$ cat src/rtl/pipe_stage_reg_pkg.sv
// pipe_pkg: shared definitions for pipe_stage_reg.
//   state_t      : occupancy-coded stage state (EMPTY/BUSY/FULL), the
//                  encoding doubles as the held-beat count.
//   DEF_DATA_W   : default payload width.
//   DEF_CTRL_W   : default control width (RegWrite, MemRead, MemWrite,
//                  MemToReg, Branch).
package pipe_pkg;
  localparam int DEF_DATA_W = 32;
  localparam int DEF_CTRL_W = 5;

  typedef enum logic [1:0] {
    EMPTY = 2'd0,
    BUSY  = 2'd1,
    FULL  = 2'd2
  } state_t;
endpackage

$ cat src/rtl/pipe_stage_reg_if.sv
// pipe_stage_reg_if: handshake/payload bundle of one pipeline stage.
//   flush                     : synchronous kill of held beats
//   in_valid/in_ready         : upstream handshake, in_data/in_ctrl payload
//   out_valid/out_ready       : downstream handshake, out_data/out_ctrl payload
//   occupancy                 : number of beats held (0..2)
// Modports: slave = the stage itself, master = surrounding pipeline.
interface pipe_stage_reg_if #(
  parameter int DATA_W = pipe_pkg::DEF_DATA_W,
  parameter int CTRL_W = pipe_pkg::DEF_CTRL_W
);
  logic              flush;
  logic              in_valid;
  logic              in_ready;
  logic [DATA_W-1:0] in_data;
  logic [CTRL_W-1:0] in_ctrl;
  logic              out_valid;
  logic              out_ready;
  logic [DATA_W-1:0] out_data;
  logic [CTRL_W-1:0] out_ctrl;
  logic [1:0]        occupancy;

  modport slave (
    input  flush, in_valid, in_data, in_ctrl, out_ready,
    output in_ready, out_valid, out_data, out_ctrl, occupancy
  );

  modport master (
    output flush, in_valid, in_data, in_ctrl, out_ready,
    input  in_ready, out_valid, out_data, out_ctrl, occupancy
  );
endinterface

$ cat src/rtl/pipe_stage_reg.sv
// pipe_stage_reg: generic valid/ready pipeline register replacing the
// hand-written EX/MEM-style stage registers.
//   clk   : rising-edge clock
//   reset : asynchronous, active-low
//   bus   : pipe_stage_reg_if.slave (flush, in_*, out_*, occupancy)
// Build option PIPE_STAGE_SKID_EN: when defined, a second (skid) entry lets
// in_ready come straight from a flop; when undefined, a single entry with
// in_ready = !out_valid | out_ready.
// out_ctrl is masked to zero on bubbles so downstream never sees stale
// write/branch enables; out_data is left unmasked.
module pipe_stage_reg
  import pipe_pkg::*;
#(
  parameter int DATA_W = DEF_DATA_W,
  parameter int CTRL_W = DEF_CTRL_W
) (
  input logic             clk,
  input logic             reset,
  pipe_stage_reg_if.slave bus
);

  state_t            state, state_nxt;
  logic [DATA_W-1:0] main_data;
  logic [CTRL_W-1:0] main_ctrl;
  logic              in_ready;
  logic              out_valid;
  logic              in_fire, out_fire;

  assign out_valid = (state != EMPTY);
  assign in_fire   = bus.in_valid & in_ready;
  assign out_fire  = out_valid & bus.out_ready;

  always_comb begin
    state_nxt = state;
    case (state)
      EMPTY: if (in_fire) state_nxt = BUSY;
`ifdef PIPE_STAGE_SKID_EN
      BUSY: begin
        if (in_fire && !out_fire)      state_nxt = FULL;
        else if (!in_fire && out_fire) state_nxt = EMPTY;
      end
      // in_ready is low in FULL, so only the drain can happen here
      FULL: if (out_fire) state_nxt = BUSY;
`else
      BUSY: if (out_fire && !in_fire) state_nxt = EMPTY;
`endif
      default: state_nxt = EMPTY;
    endcase
    if (bus.flush) state_nxt = EMPTY;
  end

`ifdef PIPE_STAGE_SKID_EN
  logic [DATA_W-1:0] skid_data;
  logic [CTRL_W-1:0] skid_ctrl;
  logic              in_ready_q;

  // Registered ready: looks one state ahead so no out_ready->in_ready path.
  assign in_ready = in_ready_q;

  always_ff @(posedge clk or negedge reset) begin
    if (!reset) begin
      state      <= EMPTY;
      main_data  <= '0;
      main_ctrl  <= '0;
      skid_data  <= '0;
      skid_ctrl  <= '0;
      in_ready_q <= 1'b1;
    end else begin
      state      <= state_nxt;
      in_ready_q <= (state_nxt != FULL);
      if (!bus.flush) begin
        if (state == FULL && out_fire) begin
          main_data <= skid_data;
          main_ctrl <= skid_ctrl;
        end else if (in_fire && (state == EMPTY || out_fire)) begin
          main_data <= bus.in_data;
          main_ctrl <= bus.in_ctrl;
        end else if (in_fire) begin
          // BUSY and main is stalled: park the new beat behind it
          skid_data <= bus.in_data;
          skid_ctrl <= bus.in_ctrl;
        end
      end
    end
  end
`else
  assign in_ready = !out_valid | bus.out_ready;

  always_ff @(posedge clk or negedge reset) begin
    if (!reset) begin
      state     <= EMPTY;
      main_data <= '0;
      main_ctrl <= '0;
    end else begin
      state <= state_nxt;
      if (!bus.flush && in_fire) begin
        main_data <= bus.in_data;
        main_ctrl <= bus.in_ctrl;
      end
    end
  end
`endif

  assign bus.in_ready  = in_ready;
  assign bus.out_valid = out_valid;
  assign bus.out_data  = main_data;
  assign bus.out_ctrl  = out_valid ? main_ctrl : '0;
  assign bus.occupancy = state;

endmodule

$ cat src/flat_wrapper.sv
// flat-port wrapper written by rule: the top's interface ports become plain ports
module pipe_stage_reg_flat import pipe_pkg::*;
#(
  parameter int DATA_W = DEF_DATA_W,
  parameter int CTRL_W = DEF_CTRL_W
)
  (clk, reset, bus_flush, bus_in_valid, bus_in_data, bus_in_ctrl, bus_out_ready, bus_in_ready, bus_out_valid, bus_out_data, bus_out_ctrl, bus_occupancy);
  pipe_stage_reg_if #(.DATA_W(DATA_W), .CTRL_W(CTRL_W)) bus_i ();
  input logic clk;
  input logic reset;
  input wire logic [$bits(bus_i.flush)-1:0] bus_flush;
  input wire logic [$bits(bus_i.in_valid)-1:0] bus_in_valid;
  input wire logic [$bits(bus_i.in_data)-1:0] bus_in_data;
  input wire logic [$bits(bus_i.in_ctrl)-1:0] bus_in_ctrl;
  input wire logic [$bits(bus_i.out_ready)-1:0] bus_out_ready;
  output wire logic [$bits(bus_i.in_ready)-1:0] bus_in_ready;
  output wire logic [$bits(bus_i.out_valid)-1:0] bus_out_valid;
  output wire logic [$bits(bus_i.out_data)-1:0] bus_out_data;
  output wire logic [$bits(bus_i.out_ctrl)-1:0] bus_out_ctrl;
  output wire logic [$bits(bus_i.occupancy)-1:0] bus_occupancy;
  assign bus_i.flush = bus_flush;
  assign bus_i.in_valid = bus_in_valid;
  assign bus_i.in_data = bus_in_data;
  assign bus_i.in_ctrl = bus_in_ctrl;
  assign bus_i.out_ready = bus_out_ready;
  assign bus_in_ready = bus_i.in_ready;
  assign bus_out_valid = bus_i.out_valid;
  assign bus_out_data = bus_i.out_data;
  assign bus_out_ctrl = bus_i.out_ctrl;
  assign bus_occupancy = bus_i.occupancy;
  pipe_stage_reg #(.DATA_W(DATA_W), .CTRL_W(CTRL_W)) u_core (.clk(clk), .reset(reset), .bus(bus_i));
endmodule
$ cat config.mk
export PLATFORM = asap7
export DESIGN_NAME = pipe_stage_reg_flat
export DESIGN_NICKNAME = d
export VERILOG_FILES = /design/src/rtl/pipe_stage_reg_pkg.sv /design/src/rtl/pipe_stage_reg_if.sv /design/src/rtl/pipe_stage_reg.sv /design/src/flat_wrapper.sv
export SDC_FILE = /design/constraint.sdc
export NUM_CORES = 1
export LEC_CHECK = 0
export ABC_CLOCK_PERIOD_IN_PS = 570
export BUFFER_PORTS_ARGS = -buffer_cell BUFx4_ASAP7_75t_R
export CAP_MARGIN = 15
export CORE_AREA = 0.8 0.8 10.9 10.1
export CORNER = TC
export DETAILED_ROUTE_END_ITERATION = 10
export DIE_AREA = 0 0 11.7 10.9
export HOLD_SLACK_MARGIN = 3.0
export SETUP_SLACK_MARGIN = 5.0
export SYNTH_ARGS = -nofsm -noshare
export SYNTH_HDL_FRONTEND = slang
export SYNTH_SLANG_ARGS = --single-unit
$ cat constraint.sdc
# times in ps, capacitances in fF
create_clock -name clk -period 570 [get_ports clk]
set_input_delay 28.5 -clock clk [delete_from_list [all_inputs] [get_ports clk]]
set_output_delay 28.5 -clock clk [all_outputs]
set_load 10 [all_outputs]
Word level (Yosys, flattened, before mapping)
Cells that the tools add are included.
{ "word_totals": {"ff_bits": 39, "latch_bits": 0, "ramBits": 0, "mem_bits_ro": 0, "input_bits": 42, "elab_cells": 22, "n_memories": 0} }
{ "op_classes": {"add_sub_neg": 0, "n_mul": 0, "n_div": 0, "order_cmp": 0, "eq_ne": 3, "shifts": 0, "muxes": 5, "bitwise_logic": 3, "reduce_logical": 8} }
{ "ops": {"columns": ["op", "n"], "rows": [
  ["$mux W2", 3],
  ["$ne A3 B2 Y1 const B", 2],
  ["$mux W5", 1],
  ["$pmux W2 S2", 1],
  ["$logic_not A1 Y1", 3],
  ["$and A1 B1 Y1", 2],
  ["$eq A2 B1 Y1 const B", 1],
  ["$logic_and A1 B1 Y1", 2],
  ["$logic_not A2 Y1", 1],
  ["$reduce_and A2 Y1", 1],
  ["$reduce_bool A2 Y1", 1],
  ["$or A1 B1 Y1", 1]
]} }

Logic depth before layout (Yosys ltp)
Gate-level depths: netlist of run 1.
{ "logic_depth": {"word_depth": 9, "ltp_mapped": 6, "depth_no_buf": 3} }

Least setup slack after synthesis of run 1
OpenSTA, ideal clock, no wires.
{ "synth_timing": {"path_kind": "register -> output", "from": "register u_core.state[0] (netlist: u_core.bus.occupancy[0])", "to": "output port bus_occupancy[0]", "t_arrival_ps": 183.7, "required_ps": 541.5, "slack_ps": 357.8, "stages_incl_launch_ff": 4, "path_buffers": 2, "path_cell_list": "DFFASRHQNx1 > BUFx6f > INVx1 > BUFx2"} }
{ "synth_lines": {"columns": ["element", "line_no", "rtl"], "rows": [
  ["from (decl)", "pipe_stage_reg.sv:22", "state_t state, state_nxt;"],
  ["from (signal assigned)", "pipe_stage_reg.sv:95", "state <= state_nxt;"],
  ["to (decl)", "flat_wrapper.sv:20", "output wire logic [$bits(bus_i.occupancy)-1:0] bus_occupancy;"]
]} }
No word-level cell between the ends.

Final worst setup path of run 1
{ "layout_timing": {"from": "register u_core.state[0] (netlist: u_core.bus.occupancy[0])", "to": "register u_core.main_data[20] (netlist: u_core.bus.out_data[20])"} }
{ "layout_via": {"elab_chain_len": 5} }
{ "layout_rtl": {"columns": ["element", "line_no", "rtl"], "rows": [
  ["$reduce_bool A2 Y1", "pipe_stage_reg.sv:29", "assign out_valid = (state != EMPTY);"],
  ["$logic_not A1 Y1", "pipe_stage_reg.sv:87", "assign in_ready = !out_valid | bus.out_ready;"],
  ["$or A1 B1 Y1", "pipe_stage_reg.sv:87", null],
  ["$and A1 B1 Y1", "pipe_stage_reg.sv:30", "assign in_fire = bus.in_valid & in_ready;"],
  ["$logic_and A1 B1 Y1", "pipe_stage_reg.sv:96", "if (!bus.flush && in_fire) begin"],
  ["to (signal assigned)", "pipe_stage_reg.sv:97", "main_data <= bus.in_data;"],
  ["to (decl)", "pipe_stage_reg.sv:23", "logic [DATA_W-1:0] main_data;"]
]} }
No other way between the ends.
A chain may end at the register's enable or synchronous reset.

==> flow_summary_export.csv, run 1 <==
group,metric,value,unit
placed_design,dpl_worst_slack,266,ps
synth,synth_cell_types,17,
synth,netlist_area,26.9,sq um
route,initialDrtViolationCount,53,
clock_network,cts_root_buf,"BUFx2",
synth,yosysWarnings,1,
route,post_drt_wl_per_cell,1.71,microns
route,num_vias,2062,
die,std_cell_rows,34,
setup_path,r2r_cells,3,
route,dr_wl_m4,73,microns
final_layout,final_cell_mix,"BUFx4 (81), INVx1 (39), DFFASRHQNx1 (38), TIEHIx1 (38), AO21x2 (30)",
timing,worst_slew_pin_slew,154,ps
timing,finalSetupViolations,0,
setup_path,cpPeakStageDelay,96,ps
die,ios,83,
clock_network,htreeDepth,2,
route,dr_wl_m3,275,microns
timing,drv_slew,0,
route,wl,615,microns
placed_design,port_buffers,81,
setup_path,cp_cell_sequence,"OR2x6 -> NAND3x2 -> AO21x2",
timing,max-slew-margin-rel,52.0,%
placed_design,gp_congestion,0.520,
grt,grt_pass1_vias,2072,
clock_network,cts.path.max_buffers,2,
min_path,hold_class,"in -> async",
setup_path,arrival,348,ps
grt,grt_use_total,5.89,%
clock_network,ctsResizeCount,0,
power_and_ir_drop,p_leak,0.0268,uW
clock_network,cts_tree,"done",
clock_network,clk_pin_slew,36,ps
die,die_y,10.9,microns
synth,avgSynthCellArea,0.149,sq um
grt,grt_first_pass_wirelength,971,microns
power_and_ir_drop,p_per_area,6200,nW/um^2
setup_path,cp_max_fo,40,
final_layout,drive_above_1_share,46.2,%
synth,postSynthCellCount,180,
placed_design,place_area,36.7,sq um
job,drv_cap,0,
final_layout,final_area,37.9,sq um
timing,skew,5.15,ps
grt,grt_max_degree,41,
timing,rsz0062_at_grt,"false",
route,postRouteAntennaNets,0,
power_and_ir_drop,irDropWorstVdd,1.31,mV
run_status,outcome,"finished, final reports clean",
final_layout,nFillCells,484,
setup_path,r2r-end,"u_core.bus.out_data[20]",
timing,fin_crit_sh,54.7,%
synth,ys_seq_area_share,53.6,%
setup_path,r2r-start,"u_core.bus.occupancy[0]",
setup_path,worst-setup-path-type,"reg -> reg",
grt,globalRouteOverflowTotal,0,
die,dieArea,128,sq um
synth,synth-seq-cells,38,
timing,period_needed,312,ps
route,wl_m2,244,microns
setup_path,worstPathRequired,606,ps
final_layout,areaGrowthSynthToFinish,40.8,%
timing,worst_slack,258,ps
timing,clock.fmax,3210,MHz
placed_design,dpl.hpwl,401,microns
route,routed.top_layer,"M5",
setup_path,end_kind,"flop",
clock_network,cts_buffers,5,
setup_path,critPathLaunchType,"flop",
setup_path,cpMaxStageDelayCell,"DFFASRHQNx1",
route,drt_pass1_iterations,3,
power_and_ir_drop,finalPower,235,uW
timing,hold_viol,0,
route,drcViolationCount,0,
die,start_util,29.2,%
final_layout,nets,334,
timing,fin_tns_setup,0,ps
clock_network,worstSkewPairLatency,52,ps
die,core_area,92.2,sq um
clock_network,clock-sinks,38,
final_layout,final_common_cell,"BUFx4",
final_layout,n_antenna_cell,0,
die,die_width,11.7,microns
setup_path,r2r_slack,258,ps
route,via_per_inst,5.73,
==> what timing repair did <==
item / 4_1_cts / 5_1_grt
setup buffers: 0 / 0
endpoints found under the hold margin: 39 / 0
hold buffers: 5 / 0
==> cell type report <==
class                   instances  area [sq um]  area share [%]
flip-flops and latches         38          14.4            38.0
repair buffers                 86          8.63            22.8
multi-input cells              82          8.60            22.7
well taps                      68          1.98            5.24
inverters                      40          1.76            4.66
tie cells                      39          1.71            4.51
clock buffers                   7         0.773            2.04
==> power by group <==
group | leakage, uW | internal, uW | switching [uW]
combinational | 0.0194 | 38.3 | 65.4
sequential | 0.00645 | 76.9 | 4.50
clock | 0.000955 | 23.6 | 25.9
==> how the worst max path moves through the flow <==
stage / cells after the start / to / from
global placement: 3 / u_core.bus.out_data[27] / u_core.bus.occupancy[0]
CTS: 3 / u_core.bus.out_data[4] / u_core.bus.occupancy[0]
floorplan: 3 / bus_occupancy[0] / u_core.bus.occupancy[0]
global route: 3 / u_core.bus.out_data[20] / u_core.bus.occupancy[0]
finish: 3 / u_core.bus.out_data[20] / u_core.bus.occupancy[0]
detailed placement: 3 / u_core.bus.out_data[1] / u_core.bus.occupancy[0]
==> state kept, by name, summed over array words and instances (netlist names) <==
register and count:
u_core.bus.occupancy 1, u_core.bus.out_data 32, u_core.main_ctrl 5
==> cells in the mapped netlist (all sizes together) <==
cell,instances,area share [%]
AO21,37,14
NAND3,1,1.1
BUF,18,7.5
OR2,1,0.65
INV,40,6.6
AOI21,1,0.43
DFFASRHQN,38,54
TIEHI,1,0.16
NOR2,5,1.6
TIELO,1,0.16
AND4,37,15
==> layer usage <==
| metal | vias to the layer above | track usage [%] |
|---|---|---|
| M2 | 1097 | 13.8 |
| M7 | - | 0 |
| M1 | 775 | - |
| M5 | 0 | 1.76 |
| M6 | 0 | 0 |
| M3 | 147 | 10.6 |
| M4 | 43 | 2.98 |
==> cells by family (layout without fill, tap and decap cells) <==
logic type             after synthesis  count (layout)  synth area share, %
and+or+nand+nor                     44              44                 17.9
buffers and inverters               58             133                 14.1
other                                2              39                0.325
AOI/OAI and AO/OA                   38              38                 14.1
DFF                                 38              38                 53.6
==> stage by stage <==
| stage | hold WS [ps] | util, % | instances |
|---|---|---|---|
| after global routing | 7.50 | 41.1 | 360 |
| after floorplan | 7.34 | - | 217 |
| after CTS | 7.63 | 41.1 | 360 |
| after detailed placement | 49.2 | 39.8 | 348 |
| final | 8.48 | 41.1 | 360 |
| after global placement | 49.5 | 39.8 | 348 |
==> worst max-delay path, delay by kind of cell (launching register included) <==
family,cells,cell delay (ps)
compound gates,1,44
simple gates,2,142
flops,1,96
Note: power is estimated with default switching activity, not from simulation.
==> run 2, diff against run 1 <==
Settings changed: ABC_CLOCK_PERIOD_IN_PS 570 to 300.
Clock period 570 ps to 300 ps, I/O delays scaled along.
==> flow_summary_export.csv, run 2 (same netlist as run 1, synthesis figures left out) <==
group,metric,value,unit
run_status,outcome,"finished, final reports clean",
setup_path,worst-setup-path-type,"reg -> reg",
timing,worst_slew_pin_slew,171,ps
min_path,hold_depth,3,
setup_path,cp_max_fo,40,
timing,rsz0062_at_grt,"false",
die,die_width,11.7,microns
placed_design,gp_congestion,0.515,
setup_path,arrival,305,ps
min_path,whs_endpoint,"u_core.bus.occupancy[0]",
timing,hold_viol,0,
job,drv_cap,0,
setup_path,r2r_slack,29,ps
timing,holdWs,15.1,ps
route,initialDrtViolationCount,57,
timing,period_needed,271,ps
setup_path,worstPathRequired,334,ps
final_layout,nFillCells,480,
power_and_ir_drop,combPwrFrac,47.5,%
die,core_area,92.2,sq um
timing,fin_crit_sh,90.3,%
route,drt_pass1_iterations,2,
final_layout,largest_register_ffs,32,
timing,finalSetupViolations,0,
setup_path,r2r_cells,3,
setup_path,r2r-start,"u_core.bus.occupancy[0]",
grt,grt_first_pass_wirelength,959,microns
timing,skew,4.45,ps
power_and_ir_drop,clkPwrFrac,16.9,%
timing,max-slew-margin-rel,46.7,%
power_and_ir_drop,swShare,41.4,%
grt,grt_use_total,5.83,%
power_and_ir_drop,p_leak,0.0292,uW
placed_design,post-place-cells,350,
setup_path,cp_cell_sequence,"OR2x6 -> NAND3x2 -> AO21x2",
clock_network,cts_buffers,5,
route,wl,590,microns
min_path,hold_class,"in -> reg",
power_and_ir_drop,finalPower,433,uW
final_layout,nets,373,
route,drcViolationCount,0,
setup_path,cpPeakStageDelay,80,ps
clock_network,cts.path.max_buffers,2,
power_and_ir_drop,irDropWorstVdd,2.83,mV
final_layout,final_cell_mix,"BUFx4 (81), BUFx2 (47), INVx1 (39), DFFASRHQNx1 (38), TIEHIx1 (38)",
power_and_ir_drop,p_per_area,10700,nW/um^2
setup_path,r2r-end,"u_core.bus.out_data[20]",
route,post_drt_wl_per_cell,1.48,microns
timing,clock.fmax,3690,MHz
clock_network,worstSkewPairLatency,51,ps
final_layout,n_antenna_cell,0,
clock_network,cts_tree,"done",
power_and_ir_drop,seqPwrFrac,35.6,%
die,std_cell_rows,34,
die,dieArea,128,sq um
setup_path,cpMaxStageDelayCell,"NAND3x2",
die,die_y,10.9,microns
grt,globalRouteOverflowTotal,0,
clock_network,clk_pin_slew,33,ps
placed_design,dpl.hpwl,399,microns
final_layout,final_common_cell,"BUFx4",
grt,grt_max_degree,41,
die,start_util,29.2,%
final_layout,areaGrowthSynthToFinish,50.6,%
die,ios,83,
clock_network,ctsResizeCount,0,
min_path,hold_path_startpoint,"bus_in_valid",
final_layout,fin_cells,398,
clock_network,clock-sinks,38,
setup_path,cp_num_buf_inv,0,
final_layout,final_core_util,43.9,%
timing,drv_slew,0,
clock_network,htreeDepth,2,
final_layout,drive_above_1_share,52.4,%
route,postRouteAntennaNets,0,
setup_path,critPathLaunchType,"flop",
setup_path,crit_family,"simple AND/OR/NAND/NOR gates",
power_and_ir_drop,intPower,254,uW
setup_path,end_kind,"flop",
grt,grt_pass1_vias,2183,
route,via_per_inst,5.54,
power_and_ir_drop,p_sw,180,uW
clock_network,cts_root_buf,"BUFx2",
timing,fin_tns_setup,0,ps
placed_design,port_buffers,81,
route,num_vias,2203,
## run 2: worst max path at each step
stage                                       start                      end  slack (ps)  cells after the start
after global placement    u_core.bus.occupancy[0]  u_core.bus.out_data[23]          41                      3
after global routing      u_core.bus.occupancy[0]  u_core.bus.out_data[25]          22                      3
after detailed placement  u_core.bus.occupancy[0]   u_core.bus.out_data[8]          40                      3
after floorplan           u_core.bus.occupancy[0]   u_core.bus.out_data[0]          90                      5
final                     u_core.bus.occupancy[0]  u_core.bus.out_data[20]          29                      3
after CTS                 u_core.bus.occupancy[0]  u_core.bus.out_data[20]          37                      3
## run 2: worst min-delay path: stages
cell and delay (ps):
BUFx4 38, INVx1 18, AOI21x1 12
## run 2: what timing repair did
item	CTS	global route
setup buffers	0	0
hold endpoints to repair	76	1
hold buffers	41	1
## run 2: layout make-up
cell class / count / area [sq um] / share of cell area (%)
tie: 39 / 1.71 / 4.21
inverter: 40 / 1.76 / 4.36
tap: 68 / 1.98 / 4.90
multi-input combinational: 82 / 8.60 / 21.2
sequential: 38 / 14.4 / 35.6
clock buffer: 6 / 0.539 / 1.33
timing repair buffer: 125 / 11.5 / 28.4
## run 2: power groups by stage
stage | clock network [uW] | registers (uW) | logic (uW)
global placement | 0 | 158 | 198
CTS | 75.3 | 154 | 207
global route | 80.1 | 155 | 213
detailed placement | 0 | 158 | 198
finish | 73.4 | 154 | 206
floorplan | 0 | 157 | 143
## run 2: metal layers
layer | global-route usage (%) | vias up | wire (microns)
M7 | 0 | - | 0
M6 | 0 | 0 | 0
M5 | 1.83 | 0 | 22
M4 | 2.85 | 43 | 62
M3 | 10.5 | 129 | 265
M2 | 13.6 | 1179 | 239
M1 | - | 852 | -
## run 2: per-stage QoR
step	instance area, sq um	setup WS [ps]
after floorplan	28.5	89.9
after global placement	36.9	41.5
after detailed placement	36.9	40.0
after CTS	40.4	36.8
after global routing	40.5	21.9
final	40.5	29.1
